[src/rtl/port_arbiter.sv]
// Four-requester credit-based arbiter feeding one downstream path.
// Round-robin grant over one-entry buffers, gated by a downstream credit count.
module port_arbiter #(
  parameter int PATH_WIDTH  = 64,
  parameter int INIT_CREDIT = 1
) (
  input  logic                    clk,
  input  logic                    rst,
  input  logic [3:0]              in_valid,
  input  logic [4*PATH_WIDTH-1:0] in_data,
  output logic [3:0]              in_credit,
  input  logic                    out_credit,
  output logic                    out_valid,
  output logic [PATH_WIDTH-1:0]   out_data,
  output logic [1:0]              out_src,
  output logic                    err
);

  localparam logic [1:0] INIT_CNT = 2'(INIT_CREDIT);

  logic [3:0]            full;
  logic [3:0]            owed;
  logic [PATH_WIDTH-1:0] buf_q [4];
  logic [1:0]            cnt;
  logic [1:0]            ptr;

  logic [3:0] issue;
  logic [3:0] take;
  logic [3:0] drop;

  always_comb begin
    issue = '0;
    take  = '0;
    drop  = '0;
    for (int i = 0; i < 4; i++) begin
      issue[i] = ~full[i] & ~owed[i];
      take[i]  = in_valid[i] & ~full[i] & owed[i];
      drop[i]  = in_valid[i] & ~take[i];
    end
  end

  // Search uses registered full bits, so a word captured this edge waits one cycle.
  logic       found;
  logic [1:0] gnt;
  logic [1:0] idx;

  always_comb begin
    found = 1'b0;
    gnt   = ptr;
    idx   = '0;
    for (int k = 0; k < 4; k++) begin
      idx = ptr + 2'(k);
      if (!found && full[idx]) begin
        found = 1'b1;
        gnt   = idx;
      end
    end
  end

  logic       send;
  logic [3:0] gnt_oh;

  always_comb begin
    send   = found && (cnt != 2'd0);
    gnt_oh = send ? (4'b0001 << gnt) : 4'b0000;
  end

  logic       inc_only;
  logic       dec_only;
  logic       cnt_ovf;
  logic [1:0] cnt_nxt;

  always_comb begin
    inc_only = out_credit & ~send;
    dec_only = send & ~out_credit;
    cnt_ovf  = inc_only & (cnt == 2'd3);
    cnt_nxt  = cnt;
    unique case (1'b1)
      inc_only: cnt_nxt = cnt_ovf ? cnt : cnt + 2'd1;
      dec_only: cnt_nxt = cnt - 2'd1;
      default:  cnt_nxt = cnt;
    endcase
  end

  always_ff @(posedge clk or posedge rst) begin
    if (rst) begin
      full      <= '0;
      owed      <= '0;
      in_credit <= '0;
      out_valid <= 1'b0;
      out_data  <= '0;
      out_src   <= '0;
      err       <= 1'b0;
      ptr       <= '0;
      cnt       <= INIT_CNT;
      for (int i = 0; i < 4; i++) begin
        buf_q[i] <= '0;
      end
    end else begin
      full      <= (full | take) & ~gnt_oh;
      owed      <= (owed | issue) & ~take;
      in_credit <= issue;
      out_valid <= send;
      cnt       <= cnt_nxt;
      if (send) begin
        out_data <= buf_q[gnt];
        out_src  <= gnt;
        ptr      <= gnt + 2'd1;
      end
      if ((|drop) || cnt_ovf) begin
        err <= 1'b1;
      end
      for (int i = 0; i < 4; i++) begin
        if (take[i]) begin
          buf_q[i] <= in_data[i*PATH_WIDTH +: PATH_WIDTH];
        end
      end
    end
  end

endmodule

[config.mk]
export PLATFORM = ihp-sg13g2
export DESIGN_NAME = port_arbiter
export DESIGN_NICKNAME = d
export VERILOG_FILES = /design/src/rtl/port_arbiter.sv
export SDC_FILE = /design/constraint.sdc
export NUM_CORES = 1
export LEC_CHECK = 0
export ABC_AREA = 1
export BUFFER_PORTS_ARGS = -buffer_cell sg13g2_buf_1
export CORE_MARGIN = 25
export CORE_UTILIZATION = 37
export CTS_CLUSTER_SIZE = 7
export DETAILED_ROUTE_END_ITERATION = 6
export PLACE_DENSITY = 0.69
export SLEW_MARGIN = 20
export SYNTH_ARGS = -nofsm -noshare
export SYNTH_HDL_FRONTEND = slang
export SYNTH_SLANG_ARGS = --single-unit
export TNS_END_PERCENT = 100
[constraint.sdc]
create_clock -name clk -period 9.12 [get_ports clk]
set_clock_uncertainty 0.05 [all_clocks]
set_input_delay 1.824 -clock clk [delete_from_list [all_inputs] [get_ports clk]]
set_output_delay 1.824 -clock clk [all_outputs]
set_load 0.005 [all_outputs]
[ihp-sg13g2_excerpts/config.mk]
# Excerpt of ihp-sg13g2/config.mk
# The design's config.mk overrides what is set with ?=.
export DONT_USE_CELLS += \
sg13g2_lgcp_1 \
sg13g2_sighold \
sg13g2_slgcp_1 \
sg13g2_dfrbp_2
export IO_PLACER_V ?= Metal2
export IO_PLACER_H ?= Metal3
export MIN_ROUTING_LAYER    ?= Metal2
export MAX_ROUTING_LAYER    ?= Metal5
[ihp-sg13g2_excerpts/tech.lef]
# Excerpt of ihp-sg13g2/lef/sg13g2_tech.lef
LAYER Metal2
  TYPE ROUTING ;
  DIRECTION VERTICAL ;
  PITCH 0.48 ;
  WIDTH 0.20 ;
END Metal2
LAYER Metal3
  TYPE ROUTING ;
  DIRECTION HORIZONTAL ;
  PITCH 0.42 ;
  WIDTH 0.20 ;
END Metal3
LAYER Metal4
  TYPE ROUTING ;
  DIRECTION VERTICAL ;
  PITCH 0.48 ;
  WIDTH 0.20 ;
END Metal4
LAYER Metal5
  TYPE ROUTING ;
  DIRECTION HORIZONTAL ;
  PITCH 0.42 ;
  WIDTH 0.20 ;
END Metal5
# Excerpt of ihp-sg13g2/lef/sg13g2_stdcell.lef
SITE CoreSite
  CLASS CORE ;
  SIZE 0.48 BY 3.78 ;
END CoreSite
[ihp-sg13g2_excerpts/setRC.tcl]
# Excerpt of ihp-sg13g2/setRC.tcl
# kohm/um and pF/um, for estimates until the routed wires are extracted.
set_layer_rc -layer Metal2 -resistance 2.53519E-03 -capacitance 1.69121E-04
set_layer_rc -layer Metal3 -resistance 1.54329E-03 -capacitance 1.82832E-04
set_layer_rc -layer Metal4 -resistance 6.31424E-04 -capacitance 1.66454E-04
set_layer_rc -layer Metal5 -resistance 6.84051E-04 -capacitance 8.57431E-05
set_wire_rc -signal -resistance 2.07259E-03 -capacitance 1.73072E-04
set_wire_rc -clock -resistance 2.48603E-03 -capacitance 1.44812E-04
[ihp-sg13g2_excerpts/cells.lib]
/* Parts of the Liberty data used for synthesis and timing (excerpt, values as in the source). It
   holds, for a selection of cell families, the type with the most total area after synthesis (run
   1). It also covers part of the worst setup path after synthesis (run 1). Some of that path's arcs
   have their delay table, with only the index points near the path's slews and loads. Where several
   tables fit an arc's edges, the slowest sets its delay; tables that set no delay on this path are
   left out. Further tables are examples, with their first few index points only. Other cells,
   attributes and tables are omitted. */
/* ihp-sg13g2/lib/sg13g2_stdcell_typ_1p20V_25C.lib */
library (sg13g2_stdcell_typ_1p20V_25C) {
  delay_model : table_lookup;
  capacitive_load_unit (1,pf);
  leakage_power_unit : "1pW";
  time_unit : "1ns";
  voltage_unit : "1V";
  nom_temperature : 25;
  nom_voltage : 1.2;
  operating_conditions (sg13g2_stdcell_typ_1p20V_25C) {
    process : 1;
    temperature : 25;
    voltage : 1.2;
  }
  power_lut_template (POWER_7x7ds1) {
    variable_1 : input_transition_time;
    variable_2 : total_output_net_capacitance;
  }
  lu_table_template (TIMING_DELAY_7x7ds1) {
    variable_1 : input_net_transition;
    variable_2 : total_output_net_capacitance;
  }
  power_lut_template (passive_POWER_7x1ds1) {
    variable_1 : input_transition_time;
  }
  cell (sg13g2_buf_1) {
    area : 7.2576;
    pin (X) {
      direction : "output";
      function : "A";
      timing () {
        related_pin : "A";
        timing_sense : positive_unate;
        timing_type : combinational;
        cell_rise (TIMING_DELAY_7x7ds1) {
          index_1 ("0.0186, 0.0966, 0.174, 0.3294");
          index_2 ("0.0234, 0.039, 0.0648, 0.108");
          values ( \
            "0.115315, 0.158891, 0.230819, 0.350969", \
            "0.149228, 0.192875, 0.26469, 0.385024", \
            "0.170779, 0.214343, 0.286279, 0.406452", \
            "0.202704, 0.246186, 0.317797, 0.437829" \
          );
        }
      }
    }
    pin (A) {
      direction : "input";
      capacitance : 0.00226339;
      rise_capacitance : 0.00229273;
      fall_capacitance : 0.00223405;
    }
  }
  cell (sg13g2_dfrbpq_1) {
    area : 48.9888;
    cell_leakage_power : 510.516;
    pin (Q) {
      direction : "output";
      function : "IQ";
    }
    pin (CLK) {
      direction : "input";
      capacitance : 0.00276968;
      rise_capacitance : 0.00296935;
      fall_capacitance : 0.00253673;
      internal_power () {
        rise_power (passive_POWER_7x1ds1) {
          index_1 ("0.0186, 0.0966, 0.174");
          values ( \
            "0.0110468, 0.0106605, 0.0106869" \
          );
        }
      }
    }
    pin (D) {
      direction : "input";
      capacitance : 0.00141962;
      rise_capacitance : 0.00140953;
      fall_capacitance : 0.00142972;
    }
    pin (RESET_B) {
      direction : "input";
      capacitance : 0.00508666;
      rise_capacitance : 0.00509659;
      fall_capacitance : 0.00507838;
    }
    ff (IQ,IQN) {
      clear : "RESET_B'";
      clocked_on : "CLK";
      next_state : "D";
    }
  }
  cell (sg13g2_mux2_1) {
    area : 18.144;
    cell_leakage_power : 246.339;
    pin (X) {
      direction : "output";
      function : "(!S*A0)+(S*A1)";
      timing () {
        related_pin : "S";
        timing_sense : negative_unate;
        timing_type : combinational;
        when : "(A0 * !A1)";
        cell_fall (TIMING_DELAY_7x7ds1) {
          index_1 ("0.174, 0.3294, 0.6408");
          index_2 ("0.001, 0.0234, 0.039");
          values ( \
            "0.193266, 0.259153, 0.295551", \
            "0.223782, 0.289763, 0.326061", \
            "0.268417, 0.334422, 0.370815" \
          );
        }
      }
      internal_power () {
        related_pin : "S";
        rise_power (POWER_7x7ds1) {
          index_1 ("0.0186, 0.0966");
          index_2 ("0.001, 0.0234");
          values ( \
            "0.00907677, 0.00945737", \
            "0.00898543, 0.00934673" \
          );
        }
      }
    }
    pin (A0) {
      direction : "input";
      capacitance : 0.00278055;
      rise_capacitance : 0.00282301;
      fall_capacitance : 0.00273808;
    }
    pin (A1) {
      direction : "input";
      capacitance : 0.00288461;
      rise_capacitance : 0.0029269;
      fall_capacitance : 0.00284232;
    }
    pin (S) {
      direction : "input";
      capacitance : 0.00505031;
      rise_capacitance : 0.00509659;
      fall_capacitance : 0.00500403;
    }
  }
  cell (sg13g2_nand2_1) {
    area : 7.2576;
    pin (Y) {
      direction : "output";
      function : "!(A*B)";
      timing () {
        related_pin : "B";
        timing_sense : negative_unate;
        timing_type : combinational;
        cell_fall (TIMING_DELAY_7x7ds1) {
          index_1 ("0.0186, 0.0966");
          index_2 ("0.001, 0.0234, 0.039");
          values ( \
            "0.0350609, 0.128175, 0.191859", \
            "0.0596944, 0.16506, 0.229528" \
          );
        }
      }
    }
    pin (A) {
      direction : "input";
      capacitance : 0.00288593;
      rise_capacitance : 0.00292764;
      fall_capacitance : 0.00284422;
    }
    pin (B) {
      direction : "input";
      capacitance : 0.00297812;
      rise_capacitance : 0.00309603;
      fall_capacitance : 0.0028602;
    }
  }
  cell (sg13g2_nand3_1) {
    area : 9.072;
    cell_leakage_power : 87.1848;
    pin (Y) {
      direction : "output";
      function : "!(A*B*C)";
    }
    pin (A) {
      direction : "input";
      capacitance : 0.00287977;
      rise_capacitance : 0.00291574;
      fall_capacitance : 0.0028438;
    }
    pin (B) {
      direction : "input";
      capacitance : 0.00300949;
      rise_capacitance : 0.00311491;
      fall_capacitance : 0.00290407;
    }
    pin (C) {
      direction : "input";
      capacitance : 0.00297917;
      rise_capacitance : 0.00310025;
      fall_capacitance : 0.00285809;
    }
  }
  cell (sg13g2_nor2_1) {
    area : 7.2576;
    pin (Y) {
      direction : "output";
      function : "!(A+B)";
      timing () {
        related_pin : "B";
        timing_sense : negative_unate;
        timing_type : combinational;
        cell_rise (TIMING_DELAY_7x7ds1) {
          index_1 ("0.0186, 0.0966, 0.174");
          index_2 ("0.001, 0.0234");
          values ( \
            "0.0354437, 0.167884", \
            "0.0583183, 0.203188", \
            "0.0706742, 0.236449" \
          );
        }
      }
    }
    pin (A) {
      direction : "input";
      capacitance : 0.00304068;
      rise_capacitance : 0.00301218;
      fall_capacitance : 0.00306918;
    }
    pin (B) {
      direction : "input";
      capacitance : 0.00291906;
      rise_capacitance : 0.00299277;
      fall_capacitance : 0.00284534;
    }
  }
}
======== Cells and area after synthesis (run 1), for the excerpt's cell types ========
instances and area
  cell              number  total area (µm²)
  dfrbpq_1          340     16,656.2
  mux2_1            249     4,517.9
  nand3_1           229     2,077.5
  nand2_1           74      537.1
  buf_1             40      290.3
  nor2_1            28      203.2
  other types (20)  376     3,900.7
  all cells         1,336   28,182.8

======== Cell delays on the worst setup path before layout (run 1) ========
Ideal clock, no wire load.
launch
  kind .................................... input to register
  arrival at the input port ............... 1.8240 ns
arc by arc
  cell     pins  edge in and out  input transition (ns)  load (pF)  arc delay (ns)
  nand2_1  B->Y  rise->fall       0.0000                 0.0059     0.0489
  nor2_1   B->Y  fall->rise       0.0503                 0.0069     0.0808
  buf_1    A->X  rise->rise       0.0798                 0.0376     0.1818
  buf_1    A->X  rise->rise       0.1613                 0.0510     0.2442
  mux2_1   S->X  rise->fall       0.2153                 0.0014     0.2026
end of the path
  arrival time ............................ 2.5823 ns
  required time ........................... 8.9483 ns
  setup slack ............................. 6.3660 ns

==> results of run 1 <==
-- layer usage --
metal	vias to the layer above	wire (um)
Metal5	-	0
Metal2	5272	33310
Metal1	5811	-
Metal3	162	34110
Metal4	0	1081
-- synth_stat cells --
cell type,number
xor2_1,1
nand2b_1,65
nand2_2,7
a21o_1,1
a21oi_2,14
a21oi_1,50
buf_4,14
nand3_1,229
o21ai_1,8
a22oi_1,7
buf_16,2
mux2_1,249
buf_1,40
nor2_1,28
dfrbpq_1,340
nor2b_2,16
nor3_1,2
buf_8,15
nand4_1,1
nand2_1,74
xnor2_1,4
buf_2,25
inv_1,24
nor2b_1,114
inv_8,1
nor2_2,5
-- kinds of logic after synthesis --
group,Yosys count,synth area share
mux,249,0.1603
compound gates,80,0.02903
flops,340,0.5910
xor+xnor,5,0.002575
simple gates,541,0.1705
buf+inv,121,0.04661
-- per-stage QoR --
stage               hold slack, ns    util
finish                      0.2101  0.4475
floorplan                   0.1890       -
CTS                         0.2099  0.4475
global placement            0.2029  0.4104
detailed placement          0.2028  0.4104
global route                0.2268  0.4475
-- final timing paths --
kind / start / to / slack, ns
max in group clk: in_valid[0] / buf_q[224] / 5.69
min in group asynchronous: rst / out_data[6] / 1.77
worst max-delay path: rst / buf_q[124] / 5.37
worst max register to register: ptr[0] / out_data[36] / 5.83
worst min register to register: owed[1] / in_credit[1] / 0.21
worst min-delay path: owed[1] / in_credit[1] / 0.21
-- cell type report --
cell class	count	area, sq um	area share
Sequential cell	340	16660	0.4964
Timing Repair Buffer	518	3759	0.1120
Multi-Input combinational cell	875	10210	0.3044
Inverter	25	148.8	0.004434
Clock buffer	66	2776	0.08273
-- registers in the layout, summed over array words and instances, names as in the netlist --
register	count
owed	4
out_valid	1
cnt	2
in_credit	4
err	1
out_data	64
full	4
buf_q	256
out_src	2
ptr	2
==> results.md, run 1 <==
* Largest stage delay, worst path at around 0.26 ns
* Total number of vias at about 11,000
* Critical path peak fanout at 8
* Most frequent cells in the layout: buf_1 (518), dfrbpq_1 (340), mux2_1 (249)
* Reg clk slew, reported paths at about 0.03 ns
* Status: completed
* Crit share post-route at 0.4107
* Commonest non-fill, non-tap cell in the layout: buf_1
* Synth top area cells: dfrbpq_1 (59%), mux2_1 (16%), nand3_1 (7.4%)
* Drt wl/cell at roughly 38 um
* Finish-stage setup viols at 0
* Ports at about 340
* Worst Reg-to-Reg Cells at 24
* Initial core utilization at 0.3758
* Routing usage on Metal4 at 0.001308
* Net count, final at roughly 2,100
* Post-CTS setup buffer count at 0
* Tmin final at roughly 3.7 ns
* Yosys warns at 1
* Slowest cell on crit path: buf_1
* Die width at approximately 330 um
* Syn nets at around 1,600
* Layout cell share with drive strength beyond 1 at 0.05976
* Placed instance area at 30,780 sq um
* CP Class: in -> async
* Final instance area at approximately 34,000 sq um
* Levels on crit path at 10
* GR Util Metal3 at 0.1472
* Vias in the first global route at about 12,000
* Row Count at between 70 and 80
* CTS buffer count at 58
* Crit path cell chain: buf_1 -> inv_1 -> buf_1 -> buf_1 -> buf_1 -> buf_1 -> buf_1 -> buf_1 -> buf_1 -> buf_1
* Port bufs at approximately 330
* Tap cells at 0
* Final WL at 68.50 mm
* CTS Root Cell: buf_8
* First-pass GRT wire length at slightly below 100 mm
* Pre-antenna DRT Iters at 5
* Max clock buf depth at 3
* Dpl ws at 4.997 ns
* CP arrival at a little under 4 ns
* Area grow syn2layout at 19.06%
* Congestion Overflow GR at 0
* Most used cell, CP: buf_1
* Post-route ant nets at 0
* Gp weighted congestion at 0.6017
* Worst endpoint required time at 9.24 ns
* Sum Neg Setup Slack at 0 ns
* Hold Fails Final Rpt at 0
* Post-DP HPWL at between 50 and 60 mm
* # clock sinks at 340
* Die H at around 330 um
* Die area at approximately 110,000 sq um
* Clock Latency Late Sink at 0.34 ns
* Post-cts resize count at 0
* Max_slew headroom at 0.8493
* Hold depth at 1
* Initial antenna violation count at 0
* Setup ws final at around 5.4 ns
* Slew Viols, Final at 0
* Synth cell types at 26
* Top-area cell type share of the netlist area at 0.5910
* All-Layer GR Usage at 0.08243
* Cell family with most CP delay: buffers and inverters
* Core Box Area at 74,990 sq um
* Mapped Avg Cell Area at between 20 and 25 sq um
* Hold buffers post-CTS at 0
* Drt via density at approximately 6
* Global route hottest layer: Metal2
* H-Tree Depth at 3
* Drt drc at 0
* Final cell count without fillers at ~1,800
* Placed cells at 1,758
* Cell taking the most area after synthesis: dfrbpq_1
* Synthesis-stage register bit count at 340
* WP buf/inv at 10
* Filler cells at around 4,300
* CP startpoint kind: input pin
* Max cap viols at 0
* Worst Tran Pin Value at 0.3779 ns
* First DRT Iteration DRCs at 520
* Mapped Area at ~28,000 sq um
* Pin count of the biggest net entering global routing at 9
* Diodes inserted at 0
* CTS tree: done
* Max-fanout violation count at 0
* Max Clk Rate at between 200 and 300 MHz
* RSZ-0062 raised after global routing: no
* Synth Instances at 1,336
* Metal2 GRT Util at 0.1843
* Crit end category: asynchronous set/reset pin
* Worst Hold Class: reg -> reg
* Post-synthesis sequential area ratio at 0.5910
Power of run 1 is left out: the tool's default activity adds up to more than one toggle a clock period on the data nets, which glitch-free logic cannot reach.
==> inputs of run 2 (changes only) <==
- PLACE_DENSITY: 0.69 -> 0.72
- clock period: 9.12 -> 3.1 ns (I/O delays scaled with it)
==> run 2 against run 1 <==
Wire length rose by 4.7%. Utilization rose by 0.20 points. Sequential share of layout area fell by 0.22 points. Count of clock-buffer cells in the layout did not move. Cell count rose by 0.44%. Sequential cell count did not move. Critical path depth rose by 8. Via count rose by 2.9%. Global-route usage rose by 0.45 points. First-iteration DRC count rose by 35%. Worst setup slack got worse by 4.9 ns. Critical endpoint is now out_data[61]. Largest cell class unchanged.
==> results.md, run 2 (synthesized netlist as in run 1, its figures left out) <==
* All-Layer GR Usage at 0.08690
* Clock Latency Late Sink at 0.35 ns
* Commonest non-fill, non-tap cell in the layout: buf_1
* Reg clk slew, reported paths at ~0.030 ns
* CP Capture Point: out_data[61]
* Die H at 326.0 um
* First DRT Iteration DRCs at 704
* First-pass GRT wire length at about 100 mm
* Crit share post-route at 0.8360
* Layout cell share with drive strength beyond 1 at 0.07096
* Pin count of the biggest net entering global routing at 9
* CTS tree: done
* Row Count at between 70 and 80
* # clock sinks at between 300 and 400
* CTS Root Cell: buf_8
* Max-fanout violation count at 0
* Gp weighted congestion at roughly 0.61
* Worst Tran Pin Value at approximately 0.54 ns
* Worst Reg-to-Reg Cells at 18
* Crit path from: ptr[0]
* Congestion Overflow GR at 0
* Routing usage on Metal4 at 0.0003568
* Top Registers: buf_q x256, out_data x64
* FF-to-FF End: out_data[61]
* Dpl ws at ~0.51 ns
* CTS buffer count at 58
* Total number of vias at around 12,000
* Diodes inserted at 0
* Die width at 326.0 um
* Global route hottest layer: Metal2
* Critical path peak fanout at 8
* Post-CTS setup buffer count at 0
* Max reg flops at around 260
* Max clock buf depth at 3
* Crit end category: register
* CP arrival at between 2 and 3 ns
* Hold buffers post-CTS at 0
* Post-route ant nets at 0
* Vias in the first global route at about 13,000
* Max_slew headroom at 0.7850
* Largest register by flop count: buf_q
* CP startpoint kind: register
* Die area at 106,300 sq um
* Max cap viols at 0
* Metal2 GRT Util at 0.1993
* Sum Neg Setup Slack at 0 ns
* Drt via density at between 6 and 7
* FF-to-FF setup slack at 0.51 ns
* Status: completed
* Port bufs at 334
* Core Box Area at 74,990 sq um
* Worst r2r src: ptr[0]
* Initial core utilization at 0.3758
* Post-cts resize count at 0
* RSZ-0062 raised after global routing: no
* Ports at about 340
* Slew Viols, Final at 0
* Max Clk Rate at 385.9 MHz
* Tmin final at approximately 2.6 ns
* H-Tree Depth at 3
* GR Util Metal3 at 0.1521
* CP Class: reg -> reg
* Hold Fails Final Rpt at 0
* Drt drc at 0
* Pre-antenna DRT Iters at 4
* Worst endpoint required time at approximately 3.3 ns
* Setup ws final at roughly 0.5 ns
* Worst Hold Class: reg -> reg
* Area grow syn2layout at 19.59%
* Final WL at 71.71 mm
* Post-DP HPWL at approximately 57 mm
* Finish-stage setup viols at 0
* Tap cells at 0
* Net count, final at 2,089
* Initial antenna violation count at 0
* Most frequent cells in the layout: buf_1 (506), dfrbpq_1 (340), mux2_1 (249)
* Drt wl/cell at approximately 40 um
* Final instance area at 33,700 sq um
* Placed instance area at 30,930 sq um
run 2: changes by cell type in the layout (fill, tap and decap cells not counted):
| cell | change |
|---|---|
| buf_4 | +4 |
| inv_4 | +1 |
| inv_1 | -1 |
| buf_8 | +2 |
| buf_2 | +14 |
| buf_1 | -12 |
run 2: through the flow:
step	util	hold slack [ns]	cells
finish	0.4495	0.2164	1832
global route	0.4495	0.2324	1832
CTS	0.4495	0.2193	1832
detailed placement	0.4125	0.2110	1766
global placement	0.4125	0.2056	1766
floorplan	-	0.1890	1336
run 2: layer usage:
layer | up-vias | wire length [um]
Metal1 | 5842 | -
Metal3 | 177 | 35350
Metal2 | 5548 | 35290
Metal5 | - | 0
Metal4 | 0 | 1062
run 2: area by class of cell:
cell class                 count  area (sq um)
multi-input combinational    875         10210
fill                        4227         41280
sequential                   340         16660
clock buffer                  66          2776
timing repair buffer         526          3905
inverter                      25         154.2
run 2: worst min-delay path by stage:
stage / from / to / slack, ns / cells after the start
after CTS: owed[1] / in_credit[1] / 0.22 / 1
final: owed[0] / in_credit[0] / 0.22 / 1
after global routing: owed[2] / in_credit[2] / 0.23 / 1
after floorplan: owed[0] / in_credit[0] / 0.19 / 1
after detailed placement: owed[1] / in_credit[1] / 0.21 / 1
after global placement: owed[2] / in_credit[2] / 0.21 / 1
run 2: critical path: stages, from the launching register on:
cell,delay [ns]
dfrbpq_1,0.27
buf_1,0.19
inv_8,0.06
nand2_1,0.05
nand2_1,0.10
nand2_1,0.07
nand2_2,0.07
nor2_2,0.09
nand3_1,0.11
nand2_1,0.11
xnor2_1,0.23
buf_1,0.21
buf_1,0.19
buf_1,0.18
buf_1,0.19
nand3_1,0.13
nand3_1,0.08
nor2b_1,0.04
nor2b_1,0.05
Power of run 2 is left out for the same reason.
==> inputs of run 3 (changes only) <==
- clock period: 3.1 -> 2.1 ns (I/O delays scaled with it)
==> run 3 against run 2 <==
Via count is 0.94% higher. Hold slack worse by 0.029 ns. Register-to-register slack worse by 0.35 ns. Worst setup slack worse by 0.35 ns. Maximum frequency is 33% higher. Non-clock buffer count is 56 higher. Design area is 2.3% higher. Sequential cell count stayed put. Global-route usage is 0.086 points higher. Largest cell class unchanged. Highest routed layer unchanged.
==> results.md, run 3 (synthesized netlist as in run 1, its figures left out) <==
* Die width at between 300 and 400 um
* # clock sinks at 340
* CTS buffer count at 58
* Hold buffers post-CTS at 0
* Status: completed
* CTS Root Cell: buf_8
* Metal2 GRT Util at 0.1999
* Commonest non-fill, non-tap cell in the layout: buf_1
* First-pass GRT wire length at about 110 mm
* Metal3 routed WL at about 36 mm
* Largest stage delay, worst path at approximately 0.21 ns
* Worst endpoint required time at 2.28 ns
* Fin Hold WS at ~0.19 ns
* RSZ-0062 raised after global routing: yes
* Largest register by flop count: buf_q
* First DRT Iteration DRCs at between 600 and 700
* Worst Reg-to-Reg Cells at 15
* Worst min-delay path startpoint: in_data[132]
* Worst Hold Class: in -> reg
* Setup ws final at between 0.15 and 0.2 ns
* Port bufs at 334
* Clock Latency Late Sink at about 0.35 ns
* Row Count at 72
* CP Class: reg -> reg
* Max clock buf depth at 3
* CP arrival at ~2.1 ns
* Tmin final at approximately 1.9 ns
* Filler cells at between 4,000 and 5,000
* Pin count of the biggest net entering global routing at 9
* Metal4 WL at 1.135 mm
* Max_slew headroom at 0.8673
* Area grow syn2layout at 22.37%
* Max Clk Rate at ~510 MHz
* WP buf/inv at 5
* Drt via density at slightly above 6
* Crit path cell chain: buf_8 -> inv_8 -> nand2_2 -> nand2_2 -> o21ai_1 -> nand3_1 -> nand2_1 -> xnor2_1 -> buf_2 -> buf_1 -> buf_1 -> nand3_1 -> nand3_1 -> nor2b_2 -> nor2b_2
* Dpl ws at slightly above 0.007 ns
* Congestion Overflow GR at 0
* Post-DP HPWL at slightly below 60 mm
* Initial antenna violation count at 0
* GR Util Metal3 at 0.1540
* Post-route ant nets at 0
* Hold depth at 3
* Layout cell share with drive strength beyond 1 at 0.09269
* Crit share post-route at 0.9250
* Max-fanout violation count at 0
* Net count, final at between 2,000 and 2,500
* Final WL at about 72 mm
* Area of the multi-input gates at 10,220 sq um
* Gp weighted congestion at 0.5964
* Worst hold path endpoint: buf_q[68]
* Global route hottest layer: Metal2
* Worst r2r src: ptr[0]
* Most used cell, CP: nand3_1
* Vias in the first global route at about 13,000
* Finish-stage setup viols at 0
* Worst Tran Pin Value at 0.3328 ns
* CTS tree: done
* Reg clk slew, reported paths at approximately 0.030 ns
* Total number of vias at between 10,000 and 15,000
* Wl on Metal2 at around 36 mm
* Most frequent cells in the layout: buf_1 (519), dfrbpq_1 (340), mux2_1 (249)
* Max reg flops at approximately 260
* Cell family with most CP delay: buffers and inverters
* Drt drc at 0
* CP startpoint kind: register
* Slowest cell on crit path: buf_1
* Crit path from: ptr[0]
* Core Box Area at roughly 75,000 sq um
* FF-to-FF End: out_data[9]
* Final Util at 0.4599
* Diodes inserted at 0
* Crit end category: register
* FF+latch area at 16,660 sq um
* Critical path peak fanout at 8
* Initial core utilization at 0.3758
* Max cap viols at 0
* Die area at 106,300 sq um
* Die H at about 330 um
* Drt wl/cell at approximately 38 um
* Hold Fails Final Rpt at 0
* H-Tree Depth at 3
* Slew Viols, Final at 0
* Pre-antenna DRT Iters at 4
* Top Registers: buf_q x256, out_data x64
* Routing usage on Metal4 at 0.001189
* All-Layer GR Usage at 0.08776
* FF-to-FF setup slack at approximately 0.16 ns
* Tap cells at 0
* Ports at around 340
[run 3: cell type report]
cell class	instances	area share
clock buffers	66	0.08049
inverters	25	0.004840
multi-input cells	875	0.2962
flip-flops and latches	340	0.4830
repair buffers	582	0.1355
[run 3: what timing repair did]
action                                  CTS  global route
endpoints found under the setup margin    1            68
resized for setup                         0            12
setup buffers                             3             5
pin swaps                                 1             5
[run 3: stage by stage]
| step | area [sq um] | TNS (ns) | cells |
|---|---|---|---|
| floorplan | 28200 | 0 | 1336 |
| global placement | 31560 | 0 | 1813 |
| detailed placement | 31570 | 0 | 1814 |
| CTS | 34400 | 0 | 1883 |
| global route | 34490 | -0.05363 | 1888 |
| finish | 34490 | 0 | 1888 |
[run 3: worst reg2reg max path, stage by stage, from the launching register on]
cell,delay [ns]
dfrbpq_1,0.19
buf_8,0.10
inv_8,0.03
nand2_2,0.04
nand2_2,0.07
o21ai_1,0.20
nand3_1,0.12
nand2_1,0.09
xnor2_1,0.12
buf_2,0.13
buf_1,0.18
buf_1,0.21
nand3_1,0.13
nand3_1,0.08
nor2b_2,0.04
nor2b_2,0.04
[run 3: how the worst max path moves through the flow]
stage	end	slack (ns)	cells after the start
floorplan	out_data[11]	0.55	15
detailed placement	out_data[56]	0.007	14
finish	out_data[9]	0.16	15
global route	out_data[43]	-0.03	14
CTS	out_data[56]	0.02	13
global placement	out_data[49]	0.10	16
[run 3: metal layers]
layer | vias up | share of wire
Metal1 | 5964 | -
Metal4 | 0 | 0.016
Metal5 | - | 0
Metal2 | 5532 | 0.49
Metal3 | 180 | 0.49
Power of run 3 is left out for the same reason.
